`src/rtl/led_pkg.sv`:
```
// Shared constants and types for the LED PWM output stage.
package led_pkg;

  localparam int unsigned CLK_HZ       = 6_000_000;
  localparam int unsigned DEF_PWM_BITS = 8;
  localparam int unsigned DEF_FADE_DIV = CLK_HZ / 1000;

  typedef logic [DEF_PWM_BITS-1:0] level_t;

endpackage

```
`src/rtl/led_fade_channel.sv`:
```
// One LED channel: saturating fade level, period-aligned shadow and registered PWM compare.
module led_fade_channel
  import led_pkg::*;
#(
  parameter int unsigned PWM_BITS  = DEF_PWM_BITS,
  parameter int unsigned UP_STEP   = 16,
  parameter int unsigned DOWN_STEP = 2
) (
  input  logic                clk,
  input  logic                rst,
  input  logic                tick,
  input  logic                load,
  input  logic                enable,
  input  logic                req,
  input  logic [PWM_BITS-1:0] pwm_cnt,
  output logic                active,
  output logic                led
);

  localparam logic [PWM_BITS:0] UpInc = (PWM_BITS + 1)'(UP_STEP);
  localparam logic [PWM_BITS:0] DnDec = (PWM_BITS + 1)'(DOWN_STEP);

  logic [PWM_BITS:0]   sum;
  logic [PWM_BITS:0]   diff;
  logic [PWM_BITS-1:0] level_q;
  logic [PWM_BITS-1:0] level_d;
  logic [PWM_BITS-1:0] shadow_q;
  logic                led_q;

  // The extra top bit flags overflow on the sum and borrow on the difference.
  always_comb begin
    sum     = {1'b0, level_q} + UpInc;
    diff    = {1'b0, level_q} - DnDec;
    level_d = level_q;
    if (tick && enable) begin
      if (req) begin
        level_d = sum[PWM_BITS] ? '1 : sum[PWM_BITS-1:0];
      end else begin
        level_d = diff[PWM_BITS] ? '0 : diff[PWM_BITS-1:0];
      end
    end
  end

  always_ff @(posedge clk) begin
    if (rst) begin
      level_q  <= '0;
      shadow_q <= '0;
      led_q    <= 1'b0;
    end else begin
      level_q <= level_d;
      // Shadow takes the pre-tick level so duty never changes inside a period.
      if (load) begin
        shadow_q <= level_q;
      end
      led_q <= enable && (pwm_cnt < shadow_q);
    end
  end

  assign active = |level_q;
  assign led    = led_q;

endmodule

```
`src/rtl/led_fade_pwm.sv`:
```
// LED output stage: shared PWM and fade timebase driving N_CH fading channels.
module led_fade_pwm
  import led_pkg::*;
#(
  parameter int unsigned N_CH      = 6,
  parameter int unsigned PWM_BITS  = DEF_PWM_BITS,
  parameter int unsigned FADE_DIV  = DEF_FADE_DIV,
  parameter int unsigned UP_STEP   = 16,
  parameter int unsigned DOWN_STEP = 2
) (
  input  logic            clk,
  input  logic            rst,
  input  logic            enable,
  input  logic [N_CH-1:0] req,
  output logic [N_CH-1:0] led_out,
  output logic            busy,
  output logic            period_start
);

  localparam int unsigned FadeW = (FADE_DIV > 1) ? $clog2(FADE_DIV) : 1;

  logic [PWM_BITS-1:0] pwm_cnt;
  logic [FadeW-1:0]    fade_cnt;
  logic                tick;
  logic                load;
  logic                busy_q;
  logic [N_CH-1:0]     ch_active;

  assign tick = (fade_cnt == FadeW'(FADE_DIV - 1));
  assign load = (pwm_cnt == '1);

  always_ff @(posedge clk) begin
    if (rst) begin
      pwm_cnt  <= '0;
      fade_cnt <= '0;
      busy_q   <= 1'b0;
    end else begin
      pwm_cnt  <= pwm_cnt + 1'b1;
      fade_cnt <= tick ? '0 : fade_cnt + 1'b1;
      busy_q   <= |ch_active;
    end
  end

  for (genvar i = 0; i < N_CH; i++) begin : g_ch
    led_fade_channel #(
      .PWM_BITS  (PWM_BITS),
      .UP_STEP   (UP_STEP),
      .DOWN_STEP (DOWN_STEP)
    ) u_ch (
      .clk     (clk),
      .rst     (rst),
      .tick    (tick),
      .load    (load),
      .enable  (enable),
      .req     (req[i]),
      .pwm_cnt (pwm_cnt),
      .active  (ch_active[i]),
      .led     (led_out[i])
    );
  end

  assign busy         = busy_q;
  assign period_start = (pwm_cnt == '0);

endmodule

```
`config.mk`:
```
export PLATFORM = asap7
export DESIGN_NAME = led_fade_pwm
export DESIGN_NICKNAME = d
export VERILOG_FILES = /design/src/rtl/led_pkg.sv /design/src/rtl/led_fade_channel.sv /design/src/rtl/led_fade_pwm.sv
export SDC_FILE = /design/constraint.sdc
export NUM_CORES = 1
export LEC_CHECK = 0
export ABC_CLOCK_PERIOD_IN_PS = 310
export BUFFER_PORTS_ARGS = -buffer_cell BUFx2_ASAP7_75t_R
export CAP_MARGIN = 20
export CORE_UTILIZATION = 30
export CORNER = TC
export CTS_CLUSTER_SIZE = 24
export DETAILED_ROUTE_END_ITERATION = 10
export GPL_TIMING_DRIVEN = 0
export PLACE_DENSITY_LB_ADDON = 0.25
export SETUP_SLACK_MARGIN = 40.0
export SYNTH_ARGS = -nofsm -noshare
export SYNTH_HDL_FRONTEND = slang
export SYNTH_SLANG_ARGS = --single-unit
export TNS_END_PERCENT = 20
```
`constraint.sdc`:
```
# times in ps, capacitances in fF
create_clock -name clk -period 310 [get_ports clk]
set_input_delay 62 -clock clk [delete_from_list [all_inputs] [get_ports clk]]
set_output_delay 62 -clock clk [all_outputs]
set_load 2 [all_outputs]
```
## Yosys cells after proc, flatten, opt, wreduce, memory -nomap -nowiden

Index checks and enable logic that the tools add are counted.

- Register bits after elaboration: 124
- Latch bits: 0
- Memory bits (writable): 0
- Bits in read-only memories: 0
- Input port bits: 9
- Output and inout port bits: 8
- Word-level logic and storage cells: 71
- Memories kept: 0

- Add/sub/neg operators: 14
- $mul: 0
- Divide/modulo/power cells: 0
- Magnitude comparators: 6
- Equal/unequal tests: 2
- Shift-type cells: 0
- Multiplexer cells: 18
- Bitwise gates (word level): 0
- Reductions and logical operators: 10

Operators by type and width:

| operator | number |
|---|---|
| $mux 8 | 18 |
| $add 8x5->9 const B | 6 |
| $sub 8x2->9 const B | 6 |
| $lt 8x8->1 | 6 |
| $reduce_or 48->1 | 1 |
| $add 13x1->13 const B | 1 |
| $eq 13x13->1 const B | 1 |
| $add 8x1->8 const B | 1 |
| $eq 8x8->1 const B | 1 |
| $logic_not 8->1 | 1 |
| $logic_and 1x1->1 | 7 |
| $reduce_or 2->1 | 1 |

## Depth between registers and ports, before layout

- Word-level depth: 3
- Gate-level depth with buffers: 8
- Mapped depth without buffers: 6

## Hierarchy

A second synthesis with hierarchy kept.

- Cell total of the unflattened synthesis: 819
- Area total of the unflattened synthesis: 107.076 µm²

By module, submodules not included:

| module | times used | cells each | area each (µm²) | sequential area each (µm²) |
|---|---|---|---|---|
| led_fade_channel | 6 | 119 | 15.513 | 4.957 |
| led_fade_pwm | 1 | 105 | 13.997 | 6.415 |

## Least setup slack after synthesis

Ideal clock, no wire load.

- Kind: register to register
- Start: register fade_cnt[0]
- End: register g_ch[2].u_ch.level_q[6]
- Library setup time: 21.5 ps
- Arrival time: 323.1 ps
- Required time: 288.5 ps
- Slack: -34.6 ps
- Stages on the path, launching flop included: 9
- Buffers on the path: 2
- Clock period less this slack: 344.6 ps
- Cells stage by stage: DFFHQNx1 > OR5x1 > BUFx3 > OR5x2 > OR2x2 > BUFx6f > OR4x1 > AO22x1 > AOI21x1

- Longest elaborated chain between the ends: 2

RTL lines:

| item | line | RTL |
|---|---|---|
| from (decl) | led_fade_pwm.sv:23 | `logic [FadeW-1:0] fade_cnt;` |
| from (signal assigned) | led_fade_pwm.sv:39 | `fade_cnt <= tick ? '0 : fade_cnt + 1'b1;` |
| $eq 13x13->1 | led_fade_pwm.sv:29 | `assign tick = (fade_cnt == FadeW'(FADE_DIV - 1));` |
| $logic_and 1x1->1 | led_fade_channel.sv:35 | `if (tick && enable) begin` |
| to (signal assigned) | led_fade_channel.sv:50 | `level_q <= level_d;` |
| to (decl) | led_fade_channel.sv:25 | `logic [PWM_BITS-1:0] level_q;` |

No other way between the ends.
A chain may end at the register's enable or synchronous reset.

## Worst setup path in the final report

- Start: register fade_cnt[5]
- End: register g_ch[2].u_ch.level_q[3]

The elaborated chain is that of the path after synthesis.

==> impl_metrics.ini <==
[outcome]
outcome = complete, but fails checks
failing_checks = setup timing

[timing]
finalSetupViolCount = 50
final_max_slew_viol_count = 0
timing_hold_violations_final = 0
holdWs_ps = 16.93
post-route-period-util = 1.064
unrepaired_setup_endpoints_after_global_routing = yes
post-route-worst-setup-slack_ps = -19.72
max_slew.worst_pin.slew_ps = 81.36
slew_headroom = 0.7457
finClkSkew_ps = 7.323
post-route-min-period_ps = 329.7
fmax_mhz = 3033

[setup_path]
critical_path.cell_chain = OR5x1 -> BUFx3 -> OR5x2 -> OR2x2 -> BUFx6f -> AO21x2 -> AO21x1 -> AOI221x1
critical_path_endpoint_category = flop
crit-reg2reg-launch = fade_cnt[5]$_SDFF_PP0_
critPathSlowestCell = OR5x2_ASAP7_75t_R
crit_arrival_ps = 396
rrSetupSlack_ps = -20
critPathKind = reg2reg
worst-endpoint-required_ps = 376
worst_setup_path_start_kind = flop
ff2ff_path_depth = 8
critical-path-max-stage-delay_ps = 61
critical-path-top-delay-family = simple AND/OR/NAND/NOR gates
r2r-end = g_ch[2].u_ch.level_q[3]$_SDFFE_PP0P_
number_of_buffers_and_inverters_on_the_critical_path = 2
crit_path_max_fanout = 8

[grt]
gr-total-overflow = 0
grt_use_m3 = 0.1309
globalRouteTotalUtil = 0.06894
gr-usage-m2 = 0.1751
wire_length_of_the_first_global_routing_pass_um = 3527
grt_max_degree = 17
via_count_of_the_first_global_routing_pass = 6520
grt_util_m4 = 0.01319
grt.busiest_layer = M2

[synth]
synth.distinct_cells = 35
synthArstFlopShare = 0
synthesis.area_per_instance_um2 = 0.1295
yosysWarnings = 1
postSynthNetCount = 778
postSynth.topFlopCell = DFFHQNx1_ASAP7_75t_R
synth.ff_latch_count = 124
yosysSeqAreaShare = 0.3630
syn-instance-count = 769
synth.cell_area_um2 = 99.61

[pwr]
power.share.switching = 0.2268
max-vdd-ir-drop_uv = 3167
combinationalPowerShare = 0.041
static_leakage_nw = 128.3
share_seq_of_total_power = 0.444
switching_power_w = 0.0002448
pwr_density_cell_nw_per_um2 = 9313
total_power_w = 0.001080
internal-power_w = 0.0008348
pwr-share-clk = 0.515

[floorplanning]
floorplan.die.height_um = 20.22
die_w_um = 20.22
rows = 67
fp.dieArea_um2 = 408.9
core_area_um2 = 328.2
initial_utilization = 0.3035
boundaryPins = 17

[detailed_routing]
antenna_left = 0
post-route-drc-count = 0
detail_route.first_pass.iterations = 4
wl_m4_um = 110
m3WireLength_um = 1077
via_per_inst = 7.437
vias = 7333
avgRoutedWirePerCell_um = 2.349
drt-m2-wl_um = 1092
drt_wl_total_um = 2316
detailedRoute.firstIterationViolations = 207

[hold_path]
worstHoldPathType = in2reg
min_delay_path_depth = 3
worstHoldEndpoint = g_ch[2].u_ch.level_q[5]$_SDFFE_PP0P_
hp-start = req[2]

[final_layout]
antennaDiodeCount = 0
drive_above_1_share = 0.3897
fillers = 1592
register_area_um2 = 36.17
area_growth_syn_to_layout_pct = 16.39
multiInputGateArea_um2 = 56.24
layout.nets = 848

[placed_design]
placement_stage_worst_setup_slack_ps = -55.18
gpl.final_weighted_congestion = 0.5656
place.detailed.hpwl_um = 1646
input_output_buffers = 16

[clocking]
cts_buffer_depth = 2
cts_sinks = 124
tritoncts.num_buffers = 17
cts_root_buffer = BUFx4_ASAP7_75t_R
cts_clk_pin_slew_worst_paths_ps = 16
tritoncts = built
htree_levels = 4
clk_latency_ps = 87
post_cts_hold_buffer_count = 0

[flow_run]
drv_cap = 0
==> cell type report <==
class / instances / area share
Tap cell: 134 / 0.03370
Buffer: 52 / 0.04754
Sequential cell: 124 / 0.3120
Inverter: 82 / 0.03119
Clock inverter: 10 / 0.007545
Multi-Input combinational cell: 511 / 0.4850
Clock buffer: 22 / 0.04112
Timing Repair Buffer: 51 / 0.04188
==> power groups by stage <==
stage | combinational (W) | sequential, W | clock, W
detailed placement | 0.0000384 | 0.000496 | 0
CTS | 0.0000443 | 0.000479 | 0.000563
global route | 0.0000463 | 0.000478 | 0.000577
finish | 0.0000442 | 0.000479 | 0.000557
floorplan | 0.0000290 | 0.000495 | 0
global placement | 0.0000384 | 0.000496 | 0
==> state kept, by name, summed over array words and instances (netlist names) <==
register,cells
fade_cnt,13
g_ch.u_ch.level_q,48
busy,1
g_ch.u_ch.shadow_q,48
pwm_cnt,8
g_ch.u_ch.led,6
==> synthesized netlist by cell type (12+ instances only) <==
cell                  count  area [um^2]
AND2x2_ASAP7_75t_R       26        2.274
AND3x1_ASAP7_75t_R       42        3.674
AO21x1_ASAP7_75t_R       57        4.986
AOI211x1_ASAP7_75t_R     24        4.199
AOI21x1_ASAP7_75t_R      19        2.216
BUFx2_ASAP7_75t_R        48        3.499
DFFHQNx1_ASAP7_75t_R    124        36.16
INVx1_ASAP7_75t_R        82        3.587
MAJx2_ASAP7_75t_R        12        1.575
NAND2x1_ASAP7_75t_R      66        5.774
OA211x2_ASAP7_75t_R      63        7.348
OA21x2_ASAP7_75t_R       33        3.368
OR2x2_ASAP7_75t_R        16        1.400
OR3x1_ASAP7_75t_R        32        2.799
OR4x1_ASAP7_75t_R        21        2.143
XNOR2x2_ASAP7_75t_R      24        3.849
==> how the worst max path moves through the flow <==
stage / startpoint / endpoint / cells after the start
finish: fade_cnt[5]$_SDFF_PP0_ / g_ch[2].u_ch.level_q[3]$_SDFFE_PP0P_ / 8
global route: fade_cnt[5]$_SDFF_PP0_ / g_ch[2].u_ch.level_q[3]$_SDFFE_PP0P_ / 8
CTS: fade_cnt[0]$_SDFF_PP0_ / g_ch[2].u_ch.level_q[6]$_SDFFE_PP0P_ / 8
detailed placement: fade_cnt[0]$_SDFF_PP0_ / g_ch[3].u_ch.level_q[5]$_SDFFE_PP0P_ / 8
global placement: fade_cnt[0]$_SDFF_PP0_ / g_ch[3].u_ch.level_q[5]$_SDFFE_PP0P_ / 8
floorplan: fade_cnt[0]$_SDFF_PP0_ / g_ch[2].u_ch.level_q[6]$_SDFFE_PP0P_ / 8
==> routing by layer <==
layer,vias to the layer above,part of all wire
M7,-,0
M6,0,0
M5,0,0.015
M4,33,0.047
M3,297,0.47
M2,4122,0.47
M1,2881,-
==> timing repair <==
item                                    in CTS  in global routing
gates cloned                                 3                  0
gates resized for setup                     53                  9
endpoints found under the setup margin     112                115
pin swaps                                   32                 15
setup buffers                               26                  6
==> metrics by stage <==
| stage | TNS, ps | instances | instance area, um^2 | utilization |
|---|---|---|---|---|
| 6_report | -451.8 | 986 | 115.9 | 0.3532 |
| 4_1_cts | -551.6 | 980 | 114.9 | 0.3500 |
| 3_5_place_dp | -3038 | 919 | 104.9 | 0.3196 |
| 3_3_place_gp | -3081 | 919 | 104.9 | 0.3196 |
| 5_1_grt | -1005 | 986 | 115.9 | 0.3532 |
| 2_1_floorplan | -474.3 | 769 | 99.81 | - |
==> kinds of logic (layout without fill, tap and decap cells) <==
group                      Yosys count  count (layout)  share of synthesized area
adders and majority gates           12              12                    0.01581
AOI/OAI and AO/OA                  240             240                     0.2866
xor gates and xnor gates            31              31                    0.04991
buffers and inverters              134             217                    0.07699
DFF                                124             124                     0.3630
and+or+nand+nor                    228             228                     0.2077
==> placed cells by master (no fill, tap or decap), types with 5 or more instances in the layout <==
cell and n:
BUFx2_ASAP7_75t_R 47, INVx1_ASAP7_75t_R 80, AND3x1_ASAP7_75t_R 42, AO221x1_ASAP7_75t_R 11, OR4x1_ASAP7_75t_R 21, OA21x2_ASAP7_75t_R 33, OA211x2_ASAP7_75t_R 63, OR2x2_ASAP7_75t_R 16
AOI221x1_ASAP7_75t_R 5, DFFHQNx1_ASAP7_75t_R 123, OAI21x1_ASAP7_75t_R 10, BUFx10_ASAP7_75t_R 18, NOR2x1_ASAP7_75t_R 9, BUFx3_ASAP7_75t_R 30, XOR2x2_ASAP7_75t_R 7, AO21x1_ASAP7_75t_R 55
AND5x1_ASAP7_75t_R 5, AND4x1_ASAP7_75t_R 6, BUFx12f_ASAP7_75t_R 5, INVx3_ASAP7_75t_R 6, XNOR2x2_ASAP7_75t_R 24, AOI21x1_ASAP7_75t_R 19, BUFx6f_ASAP7_75t_R 19, MAJx2_ASAP7_75t_R 12
AOI211x1_ASAP7_75t_R 24, NAND2x1_ASAP7_75t_R 66, AND2x2_ASAP7_75t_R 20, AND2x4_ASAP7_75t_R 6, OR3x1_ASAP7_75t_R 32
==> worst register-to-register path, delay by kind of cell (launching register included) <==
family	cells	stage delay, ps
AOI/OAI and AO/OA	3	75
buffers and inverters	2	44
and+or+nand+nor	3	140
DFF	1	53
No activity file was read; power rests on OpenSTA's default activity.
